==> config.mk <==
export PLATFORM = ihp-sg13g2
export DESIGN_NAME = instr_fetch
export DESIGN_NICKNAME = d
export VERILOG_FILES = /design/src/rtl/instr_fetch_pkg.sv /design/src/rtl/instr_fetch_if_id_reg.sv /design/src/rtl/instr_fetch.sv
export SDC_FILE = /design/constraint.sdc
export NUM_CORES = 1
export LEC_CHECK = 0
export BUFFER_PORTS_ARGS = -buffer_cell sg13g2_buf_2
export CORE_ASPECT_RATIO = 1.25
export CORE_UTILIZATION = 45
export CTS_CLUSTER_SIZE = 6
export DETAILED_ROUTE_END_ITERATION = 10
export GPL_TIMING_DRIVEN = 0
export PLACE_DENSITY = 0.76
export SYNTH_ARGS = -nofsm -noshare
export SYNTH_HDL_FRONTEND = slang
export SYNTH_SLANG_ARGS = --single-unit
export TNS_END_PERCENT = 5
==> constraint.sdc <==
create_clock -name clk -period 1.3 [get_ports clk]
set_input_delay 0.26 -clock clk [delete_from_list [all_inputs] [get_ports clk]]
set_output_delay 0.26 -clock clk [all_outputs]
set_load 0.01 [all_outputs]
==> src/rtl/instr_fetch_pkg.sv <==
// Shared definitions for the instruction fetch stage.
//   fetch_state_t : fetch FSM state encoding (BOOT / RUN / HALT)
//   NOP_WORD      : default instruction word used for pipeline bubbles
package instr_fetch_pkg;

  typedef enum logic [1:0] {
    ST_BOOT = 2'd0,
    ST_RUN  = 2'd1,
    ST_HALT = 2'd2
  } fetch_state_t;

  localparam logic [31:0] NOP_WORD = 32'h0000_0000;

endpackage

==> src/rtl/instr_fetch_if_id_reg.sv <==
// IF/ID pipeline register.
//   clk, rst_n   : clock, asynchronous active-low reset
//   i_load       : capture i_instr / i_pc_plus1 as a valid instruction
//   i_flush      : replace contents with a bubble (takes priority over load)
//   i_instr      : instruction word from memory
//   i_pc_plus1   : PC+1 of that instruction
//   o_instr, o_pc_plus1, o_valid : registered IF/ID contents
// With neither load nor flush the register holds (stall).
module instr_fetch_if_id_reg
  import instr_fetch_pkg::*;
#(
  parameter logic [31:0] NOP_INSTR = NOP_WORD
) (
  input  logic        clk,
  input  logic        rst_n,
  input  logic        i_load,
  input  logic        i_flush,
  input  logic [31:0] i_instr,
  input  logic [31:0] i_pc_plus1,
  output logic [31:0] o_instr,
  output logic [31:0] o_pc_plus1,
  output logic        o_valid
);

  logic [31:0] r_instr;
  logic [31:0] r_pc_plus1;
  logic        r_valid;

  always_ff @(posedge clk or negedge rst_n) begin
    if (!rst_n) begin
      r_instr    <= NOP_INSTR;
      r_pc_plus1 <= 32'd0;
      r_valid    <= 1'b0;
    end else if (i_flush) begin
      // A bubble looks exactly like the reset contents.
      r_instr    <= NOP_INSTR;
      r_pc_plus1 <= 32'd0;
      r_valid    <= 1'b0;
    end else if (i_load) begin
      r_instr    <= i_instr;
      r_pc_plus1 <= i_pc_plus1;
      r_valid    <= 1'b1;
    end
  end

  assign o_instr    = r_instr;
  assign o_pc_plus1 = r_pc_plus1;
  assign o_valid    = r_valid;

endmodule

==> src/rtl/instr_fetch.sv <==
// Instruction fetch stage: owns the word-indexed PC, addresses INSTR_MEM
// combinationally and captures the returned word into the IF/ID register.
//   clk, rst_n          : clock, asynchronous active-low reset
//   imem_addr/imem_data : combinational instruction memory interface
//   stall               : hold PC, IF/ID and fetch counter
//   redirect/redirect_pc: load PC and flush IF/ID (wins over stall)
//   halt                : sticky stop, left only through reset
//   if_id_*             : IF/ID register contents for decode
//   fetch_cnt           : saturating count of valid fetches
//   fetch_fault         : sticky, PC left 0..MEM_DEPTH-1
//   halted              : FSM is in HALT
module instr_fetch
  import instr_fetch_pkg::*;
#(
  parameter logic [31:0] RESET_PC  = 32'd0,
  parameter int          MEM_DEPTH = 129,
  parameter logic [31:0] NOP_INSTR = NOP_WORD,
  parameter int          CNT_W     = 16
) (
  input  logic             clk,
  input  logic             rst_n,
  output logic [31:0]      imem_addr,
  input  logic [31:0]      imem_data,
  input  logic             stall,
  input  logic             redirect,
  input  logic [31:0]      redirect_pc,
  input  logic             halt,
  output logic [31:0]      if_id_instr,
  output logic [31:0]      if_id_pc_plus1,
  output logic             if_id_valid,
  output logic [CNT_W-1:0] fetch_cnt,
  output logic             fetch_fault,
  output logic             halted
);

  localparam logic [31:0] LP_DEPTH = 32'(MEM_DEPTH);

  fetch_state_t     r_state;
  logic [31:0]      r_pc;
  logic [CNT_W-1:0] r_cnt;
  logic             r_fault;
  logic             r_halted;

  logic        w_run;
  logic        w_oor;
  logic        w_load;
  logic        w_flush;
  logic [31:0] w_pc_plus1;

  assign w_run      = (r_state == ST_RUN);
  assign w_oor      = (r_pc >= LP_DEPTH);
  assign w_pc_plus1 = r_pc + 32'd1;

  // Halt and out-of-range flush even without redirect; BOOT keeps the
  // reset bubble in place so decode sees exactly one bubble after reset.
  assign w_flush = (r_state == ST_BOOT) | (w_run & (halt | w_oor | redirect));
  assign w_load  = w_run & ~halt & ~w_oor & ~redirect & ~stall;

  always_ff @(posedge clk or negedge rst_n) begin
    if (!rst_n) begin
      r_state  <= ST_BOOT;
      r_pc     <= RESET_PC;
      r_cnt    <= '0;
      r_fault  <= 1'b0;
      r_halted <= 1'b0;
    end else begin
      case (r_state)
        ST_BOOT: r_state <= ST_RUN;
        ST_RUN: begin
          if (halt) begin
            r_state  <= ST_HALT;
            r_halted <= 1'b1;
          end else if (w_oor) begin
            r_state  <= ST_HALT;
            r_halted <= 1'b1;
            r_fault  <= 1'b1;
          end else if (redirect) begin
            r_pc <= redirect_pc;
          end else if (!stall) begin
            r_pc <= w_pc_plus1;
            if (r_cnt != '1) r_cnt <= r_cnt + CNT_W'(1);
          end
        end
        ST_HALT: r_halted <= 1'b1;
        default: begin
          r_state  <= ST_HALT;
          r_halted <= 1'b1;
        end
      endcase
    end
  end

  instr_fetch_if_id_reg #(
    .NOP_INSTR (NOP_INSTR)
  ) u_if_id (
    .clk        (clk),
    .rst_n      (rst_n),
    .i_load     (w_load),
    .i_flush    (w_flush),
    .i_instr    (imem_data),
    .i_pc_plus1 (w_pc_plus1),
    .o_instr    (if_id_instr),
    .o_pc_plus1 (if_id_pc_plus1),
    .o_valid    (if_id_valid)
  );

  assign imem_addr   = r_pc;
  assign fetch_cnt   = r_cnt;
  assign fetch_fault = r_fault;
  assign halted      = r_halted;

endmodule

==> flow_summary.yaml, run 1 <==
sta:
  drv_slew: 0
  setup_viol: 108
  period_share_pct: 112
  skew_ns: 0.00927
  rsz0062_at_grt: "yes"
  fanout_violations: 1
  fin_crit_ns: 1.46
  layout_setup_ws_ns: -0.155
  slew_headroom_pct: 87.8
  worst_pin_slew_ns: 0.305
  fmax_ghz: 0.687
  hold_violations: 0
cts:
  clk_path_buf_depth: 3
  cts_tree: "built"
  clock_sinks: 117
  cts_hold_buffers: 0
  htree_levels: 5
  cts_buffers: 49
  clk_latency_ns: 0.36
  clk_pin_slew_ns: 0.03
  cts-root-buf: "buf_8"
hold_path:
  worstHoldStart: "imem_data[22]"
  min_path_type: "in2reg"
  holdPathStages: 3
  hold_path_end: "u_if_id.o_instr[22]"
drt:
  detail-route-antenna-nets: 0
  drt_iter0_drc: 314
  routedWlPerCell_um: 31.2
  vias: 4915
  drt-metal2-wl_um: 13400
  routed-wl-metal4_um: 961
  viasPerCell: 5.98
  drc: 0
  wl_metal3_um: 11300
  wl_um: 25700
  dr.pass1.iters: 4
grt:
  grt.overflow.total: 0
  grt_use_total_pct: 10.4
  grt_pass1_vias: 5003
  grt_max_degree: 17
  grt_pass1_wl_um: 37100
  antenna_found_initial: 0
cells_and_area:
  fin_nets: 882
  antenna-diode-count: 0
  drive_gt1_share_pct: 41.4
  syn2layout_area_growth_pct: 50.6
  fin_cells: 822
power_and_ir_drop:
  vdd_drop_max_uv: 38100
  seq_power_share_pct: 47.6
  combPwrFrac_pct: 1.8
  power_density_nw_per_um2: 728
  p_clk_share_pct: 50.7
  switchingPower_uw: 1600
  internal_power_uw: 8590
  leakage_uw: 0.542
  power_uw: 10200
  swShare_pct: 15.7
setup_path:
  r2r_slack_ns: -0.16
  crit_fanout: 8
  reg2reg_depth: 10
  cp.required_ns: 1.52
  r2r_start: "imem_addr[26]"
  cp.arrival_ns: 1.67
  crit_type: "reg2reg"
  endpoint_kind: "flip-flop"
  critPathLaunchType: "flip-flop"
  timing.rr.end: "u_if_id.o_instr[5]"
logic_synthesis:
  synth-seq-area-share_pct: 61.6
  yosysTopAreaCell: "dfrbpq_1"
  ys_warn_count: 1
  yosysUniqueCellTypes: 28
  netlist_top_cells_area: "dfrbpq_1 62%, o21ai_1 6.0%, nand2_1 5.5%"
  syn-cell-area_sq_um: 9300
  synth_area_per_cell_sq_um: 18.2
  netlist_top_cells_count: "117 x dfrbpq_1, 70 x nand2_1, 62 x o21ai_1"
  synth.top_cell.area_share_pct: 61.6
  postSynthCellCount: 512
  synth_seq_cells: 117
  synth_top_flop_cell: "dfrbpq_1"
  synth.most_common_cell: "dfrbpq_1"
  syn_nets: 581
floorplanning:
  die-area_sq_um: 32000
  die_w_um: 164
  pin_count: 184
  initial_core_util_pct: 45.7
  coreArea_sq_um: 20300
  taps: 0
  rows: 42
  dieHeight_um: 196
placement:
  gp_congestion: 0.590
  place_ws_ns: -0.701
  placed_cells: 735
  dp_hpwl_um: 17400
  io_buffer_count: 183
flow_run:
  maxCapViolCount: 0
status:
  violations: "max-fanout violations, negative setup slack"
  status: "finished with violations"
[critical path: stages, from the launching register on]
cell,delay (ns)
dfrbpq_2,0.19
nor4_2,0.19
nand4_1,0.14
buf_4,0.12
nor3_2,0.09
buf_2,0.10
a21oi_2,0.09
buf_8,0.12
buf_8,0.08
buf_8,0.08
o21ai_1,0.11
[repair_timing]
action                     in CTS  in global routing
setup buffers                  22                 13
setup endpoints to repair     117                116
gates resized for setup       100                 47
pin swaps                      23                 32
[through the flow]
stage	area (sq um)	setup TNS [ns]	util [%]	hold slack (ns)
3_5_place_dp	11200	-57.62	55.3	0.267
3_3_place_gp	11000	-98.56	53.9	0.265
2_1_floorplan	9300	0	-	0.283
5_1_grt	14000	-19.25	68.8	0.0366
6_report	14000	-9.10	68.8	0.0635
4_1_cts	13700	-7.46	67.2	0.0409
[flip-flops by register name (all words and copies together) (netlist names)]
signal,count
imem_addr,32
u_if_id.o_instr,32
u_if_id.o_pc_plus1,32
fetch_cnt,16
r_state,2
fetch_fault,1
halted,1
u_if_id.o_valid,1
[routing by layer]
layer	GRT usage, %	share of wire, %	up-vias
Metal5	0	0	-
Metal1	-	-	2406
Metal4	0.236	3.7	0
Metal3	16.0	44	172
Metal2	26.1	52	2337
[area by class of cell]
type                       instances  area, sq um
multi-input combinational        311         3270
sequential                       117         5760
clock buffer                      49         1500
clock inverter                    11         59.9
inverter                          53          288
buffer                            25          432
timing repair buffer             256         2700
fill                             873         6340
[placed cells by master (no fill, tap or decap), types with 18 or more instances in the layout]
cell,synthesis,final
buf_1,14,55
buf_16,0,28
a21o_1,29,29
nand3_1,18,18
inv_1,53,64
buf_2,16,196
nand2_1,70,50
o21ai_1,62,62
dfrbpq_1,117,104
xnor2_1,19,19
buf_8,0,49
nand2_2,0,20
[worst max path at each step]
stage	from	end	slack, ns	cells past startpoint
2_1_floorplan	imem_addr[0]	fetch_cnt[14]	0.02	7
3_3_place_gp	rst_n	u_if_id.o_instr[4]	-0.60	1
3_5_place_dp	imem_addr[12]	u_if_id.o_instr[16]	-0.70	9
4_1_cts	imem_addr[14]	u_if_id.o_pc_plus1[3]	-0.13	10
5_1_grt	imem_addr[0]	fetch_cnt[13]	-0.25	10
6_report	imem_addr[26]	u_if_id.o_instr[5]	-0.16	10
[power by group through the flow]
stage	combinational [uW]	clock (uW)	sequential, uW
2_1_floorplan	31.0	0	4880
3_3_place_gp	150	0	4890
3_5_place_dp	173	0	4880
4_1_cts	177	5140	4840
5_1_grt	198	5380	4840
6_report	181	5160	4850
[cell families after synthesis]
family / Yosys count / synth area share [%]
AOI/OAI and AO/OA: 108 / 11.8
xor gates and xnor gates: 20 / 3.12
buffers and inverters: 84 / 5.91
DFF: 117 / 61.6
muxes: 1 / 0.195
and+or+nand+nor: 182 / 17.4
(Power assumes the default switching activity.)
==> run 2: changes to the inputs <==
RECOVER_POWER = 100   (was default)
==> run 2 against run 1 <==
The run still ends with max-fanout violations, negative setup slack unresolved. Clock power hardly changed. Sequential share of layout area is 0.35 points higher. Critical path depth stayed put. Design area is 0.85% lower. Critical path type unchanged. Critical endpoint is now fetch_cnt[13].
==> flow_summary.yaml, run 2 (synthesis results as in run 1) <==
sta:
  skew_ns: 0.00987
  fin_crit_ns: 1.47
  worst_pin_slew_ns: 0.304
  fin_tns_setup_ns: -9.51
  slew_headroom_pct: 87.9
  period_share_pct: 113
  fanout_violations: 1
  drv_slew: 0
  layout_setup_ws_ns: -0.170
  setup_viol: 110
  hold_violations: 0
  fmax_ghz: 0.680
  rsz0062_at_grt: "yes"
setup_path:
  reg2reg_depth: 10
  crit_path_max_incr_delay_ns: 0.18
  r2r_start: "imem_addr[0]"
  endpoint_kind: "flip-flop"
  cp_slowest_cell: "dfrbpq_2"
  cp.arrival_ns: 1.71
  r2r_slack_ns: -0.17
  critPathLaunchType: "flip-flop"
  cp.required_ns: 1.54
  timing.rr.end: "fetch_cnt[13]"
  crit_fanout: 8
  crit_family: "buffers and inverters"
  worstPathCellList: "buf_8, nor4_2, a21oi_2, buf_2, nor4_2, buf_2, buf_16, buf_1, nand4_1, xnor2_1"
  crit_buf_inv: 5
  crit_type: "reg2reg"
drt:
  dr.pass1.iters: 4
  viasPerCell: 5.99
  drc: 0
  drt_iter0_drc: 292
  routedWlPerCell_um: 31.1
  detail-route-antenna-nets: 0
  wl_um: 25600
  vias: 4925
placement:
  place_ws_ns: -0.701
  io_buffer_count: 183
  gp_congestion: 0.590
  dpl_cell_area_sq_um: 11200
  dp_hpwl_um: 17400
cells_and_area:
  drive_gt1_share_pct: 33.3
  fin_nets: 882
  antenna-diode-count: 0
  syn2layout_area_growth_pct: 49.3
  layout_common_cells: "130 x buf_2, 121 x buf_1, 104 x dfrbpq_1"
  multi_input_area_sq_um: 3270
  final_area_sq_um: 13900
  seqCellArea_sq_um: 5760
  nFillCells: 918
  layout_commonest_cell: "buf_2"
floorplanning:
  coreArea_sq_um: 20300
  die-area_sq_um: 32000
  rows: 42
  pin_count: 184
  dieHeight_um: 196
  die_w_um: 164
  initial_core_util_pct: 45.7
  taps: 0
hold_path:
  holdPathStages: 3
  hold_path_end: "u_if_id.o_instr[22]"
  worstHoldStart: "imem_data[22]"
  min_path_type: "in2reg"
grt:
  antenna_found_initial: 0
  grt_use_total_pct: 10.4
  grt_pass1_wl_um: 37100
  grt.overflow.total: 0
  grt_max_degree: 17
  grt_pass1_vias: 5003
status:
  status: "finished with violations"
  violations: "max-fanout violations, negative setup slack"
cts:
  cts-root-buf: "buf_8"
  cts_buffers: 49
  cts_hold_buffers: 0
  cts_tree: "built"
  clock_sinks: 117
  clk_pin_slew_ns: 0.03
  clk_path_buf_depth: 3
  clk_latency_ns: 0.36
  htree_levels: 5
flow_run:
  maxCapViolCount: 0
power_and_ir_drop:
  vdd_drop_max_uv: 39000
  power_density_nw_per_um2: 734
  leakage_uw: 0.539
run 2: how the worst max path moves through the flow:
stage,from,to,cells past startpoint
2_1_floorplan,imem_addr[0],fetch_cnt[14],7
5_1_grt,imem_addr[0],fetch_cnt[13],10
4_1_cts,imem_addr[14],u_if_id.o_pc_plus1[3],10
6_report,imem_addr[0],fetch_cnt[13],10
3_5_place_dp,imem_addr[12],u_if_id.o_instr[16],9
3_3_place_gp,rst_n,u_if_id.o_instr[4],1
run 2: metrics by stage:
step	power, uW	instances	hold WS (ns)	utilization [%]
after floorplan	4920	512	0.283	-
after global placement	5040	695	0.265	53.9
after detailed placement	5050	735	0.267	55.3
after CTS	10200	813	0.0409	67.2
after global routing	10400	822	0.0366	68.2
final	10200	822	0.0660	68.2
run 2: worst min-delay path, delay by kind of cell:
family                 cells  cell delay [ns]
buffers and inverters      1             0.06
AND/OR/NAND/NOR            1             0.03
AO/OA/AOI/OAI              1             0.04
run 2: layout make-up:
type	count	area share, %
buffer	25	3.11
clock buffer	49	10.8
clock inverter	11	0.431
inverter	53	2.08
multi-input combinational	311	23.5
sequential	117	41.5
timing repair buffer	256	18.6
run 2: what timing repair did:
action | 4_1_cts | 5_1_grt
endpoints found under the setup margin | 117 | 116
setup buffers | 22 | 13
pin swaps | 23 | 32
resized for setup | 100 | 47
run 2: power breakdown:
group	switching [uW]	internal, uW	total, uW
combinational	103	77.1	181
clock	1490	3660	5160
sequential	0	4850	4850
run 2: routing by layer:
layer,wire length [um],vias to the layer above,track usage (%)
Metal5,0,-,0
Metal4,837,0,0.236
Metal3,11300,158,16.0
Metal2,13400,2361,26.1
Metal1,-,2406,-
==> run 3: changes to the inputs <==
ABC_AREA = 1   (was default)
==> run 3 against run 2 <==
The run still ends with max-fanout violations, negative setup slack unresolved. Clock-buffer cell count unchanged. Synthesized cell count rose by 8.2%. Final cell count grew 6.2%. Critical path depth up 6. Core utilization decreased by 3.6 points. Via count increased by 2.4%. Critical endpoint is now imem_addr[26]. Synthesized area rose by 1.0%. Register-to-register slack lost 0.86 ns.
==> flow_summary.yaml, run 3 <==
cells_and_area:
  fin_cells: 873
  antenna-diode-count: 0
  fin_nets: 933
  layout_commonest_cell: "buf_1"
  utilization_pct: 64.7
  layout_common_cells: "186 x buf_1, 113 x dfrbpq_1, 96 x inv_1"
  syn2layout_area_growth_pct: 40.6
  drive_gt1_share_pct: 21.4
drt:
  wl_um: 24400
  routed-wl-metal4_um: 962
  detail-route-antenna-nets: 0
  wl_metal3_um: 10800
  vias: 5045
  dr.pass1.iters: 4
  drt_iter0_drc: 306
  drt-metal2-wl_um: 12600
  viasPerCell: 5.78
  drc: 0
  routedWlPerCell_um: 28.0
setup_path:
  cp.arrival_ns: 2.55
  crit_type: "reg2reg"
  crit_path_max_incr_delay_ns: 0.23
  cp.required_ns: 1.52
  cp_slowest_cell: "nand4_1"
  crit_fanout: 3
  critPathLaunchType: "flip-flop"
  r2r_slack_ns: -1.03
  endpoint_kind: "flip-flop"
  worstPathCellList: "nand3_1, nor3_2, nand4_1, nor3_2, nand4_1, nor3_2, nand4_1, nor3_2, nand4_1, buf_1, buf_2, nor2_2, nor2_1, nor3_1, a21oi_1, o21ai_1"
cts:
  cts-root-buf: "buf_8"
  htree_levels: 5
  clk_latency_ns: 0.36
  clk_path_buf_depth: 3
  clk_pin_slew_ns: 0.02
  cts_buffers: 49
  cts_tree: "built"
  clock_sinks: 117
sta:
  skew_ns: 0.00731
  period_share_pct: 179
  drv_slew: 0
  layout_setup_ws_ns: -1.03
  hold_violations: 0
  worst_pin_slew_ns: 0.254
  fin_tns_setup_ns: -67.13
  setup_viol: 113
  fin_crit_ns: 2.33
  fanout_violations: 1
  fmax_ghz: 0.430
  rsz0062_at_grt: "yes"
  slew_headroom_pct: 89.9
power_and_ir_drop:
  vdd_drop_max_uv: 15800
  power_density_nw_per_um2: 775
  leakage_uw: 0.545
grt:
  grt_pass1_vias: 5149
  grt.metal2_usage_pct: 24.5
  antenna_found_initial: 0
  busiest_layer: "Metal2"
  grt.metal4_usage_pct: 0.372
  grt_max_degree: 17
  grt_use_total_pct: 9.91
  grt_pass1_wl_um: 36100
  grt.metal3_usage_pct: 15.6
  grt.overflow.total: 0
logic_synthesis:
  syn_nets: 623
  synth.top_cell.area_share_pct: 61.0
  netlist_top_cells_area: "dfrbpq_1 61%, o21ai_1 7.5%, inv_1 5.3%"
  synth_top_flop_cell: "dfrbpq_1"
  yosysTopAreaCell: "dfrbpq_1"
  yosysUniqueCellTypes: 26
  netlist_top_cells_count: "117 x dfrbpq_1, 92 x inv_1, 78 x o21ai_1"
  postSynthCellCount: 554
  synth_area_per_cell_sq_um: 17.0
  ys_warn_count: 1
  syn-cell-area_sq_um: 9390
  synth.most_common_cell: "dfrbpq_1"
  synth_seq_cells: 117
  synth-seq-area-share_pct: 61.0
floorplanning:
  coreArea_sq_um: 20400
  dieHeight_um: 197
  taps: 0
  pin_count: 184
  die_w_um: 164
  die-area_sq_um: 32300
  initial_core_util_pct: 46.0
  rows: 42
placement:
  dp_hpwl_um: 18100
  gp_congestion: 0.584
  placed_cells: 776
  io_buffer_count: 182
flow_run:
  maxCapViolCount: 0
status:
  violations: "max-fanout violations, negative setup slack"
  status: "finished with violations"
hold_path:
  min_path_type: "in2reg"
[run 3: cell types whose count changed after synthesis, moves of 7 or more]
cell and delta:
nor2_1 +15, o21ai_1 +16, nand2b_1 -8, inv_1 +39, nor3_1 +9, buf_2 -16
buf_1 +7, nand3_1 -10, a21o_1 -26, a21oi_1 +28
[run 3: per-layer routing]
layer | vias up | share of wire [%]
Metal4 | 2 | 3.9
Metal2 | 2364 | 52
Metal5 | - | 0.016
Metal3 | 163 | 44
Metal1 | 2516 | -
[run 3: final cells by class]
cell class	count	area, sq um
fill	1042	7210
sequential	117	5740
multi-input combinational	323	3110
timing repair buffer	259	2090
clock buffer	49	1500
inverter	92	513
buffer	22	191
clock inverter	11	59.9
[run 3: logic make-up after synthesis]
group | share of synthesized area, %
mux | 0.580
buf+inv | 7.11
xor+xnor | 2.78
flops | 61.0
compound gates | 11.9
simple gates | 16.6
[run 3: metrics by stage]
| step | cell area [sq um] | worst slack (ns) | power (uW) | hold WS [ns] |
|---|---|---|---|---|
| after floorplan | 9400 | -0.834 | 4960 | 0.283 |
| after global placement | 11000 | -1.32 | 5130 | 0.265 |
| after detailed placement | 11300 | -1.57 | 5160 | 0.267 |
| after CTS | 13200 | -1.07 | 10300 | 0.0605 |
| after global routing | 13200 | -1.14 | 10500 | 0.0559 |
| final | 13200 | -1.03 | 10200 | 0.0760 |
[run 3: final timing paths]
kind,from,endpoint,cells past startpoint
hold reg to reg,u_if_id.o_pc_plus1[9],u_if_id.o_pc_plus1[9],1
max in group asynchronous,rst_n,u_if_id.o_pc_plus1[29],5
setup / recovery,imem_addr[0],imem_addr[26],16
hold / removal,imem_data[12],u_if_id.o_instr[12],3
setup reg to reg,imem_addr[0],imem_addr[26],16
min in group asynchronous,rst_n,imem_addr[0],2
[run 3: timing repair]
item | in CTS | in global routing
pin swaps | 10 | 14
hold buffers | 0 | 0
setup endpoints to repair | 116 | 116
setup buffers | 20 | 25
gates resized for setup | 31 | 32
cloned | 0 | 0
[run 3: worst max-delay path, delay by kind of cell (launching register included)]
kind | cells | cell delay [ns]
AO/OA/AOI/OAI | 2 | 0.19
buffers and inverters | 2 | 0.21
flip-flops | 1 | 0.18
AND/OR/NAND/NOR | 12 | 1.62
[run 3: power breakdown]
part           internal [uW]  switching (uW)  total [uW]
Combinational            127             193         319
Clock                   3660            1430        5100
Sequential              4800            20.5        4820
Total                   8590            1650       10200
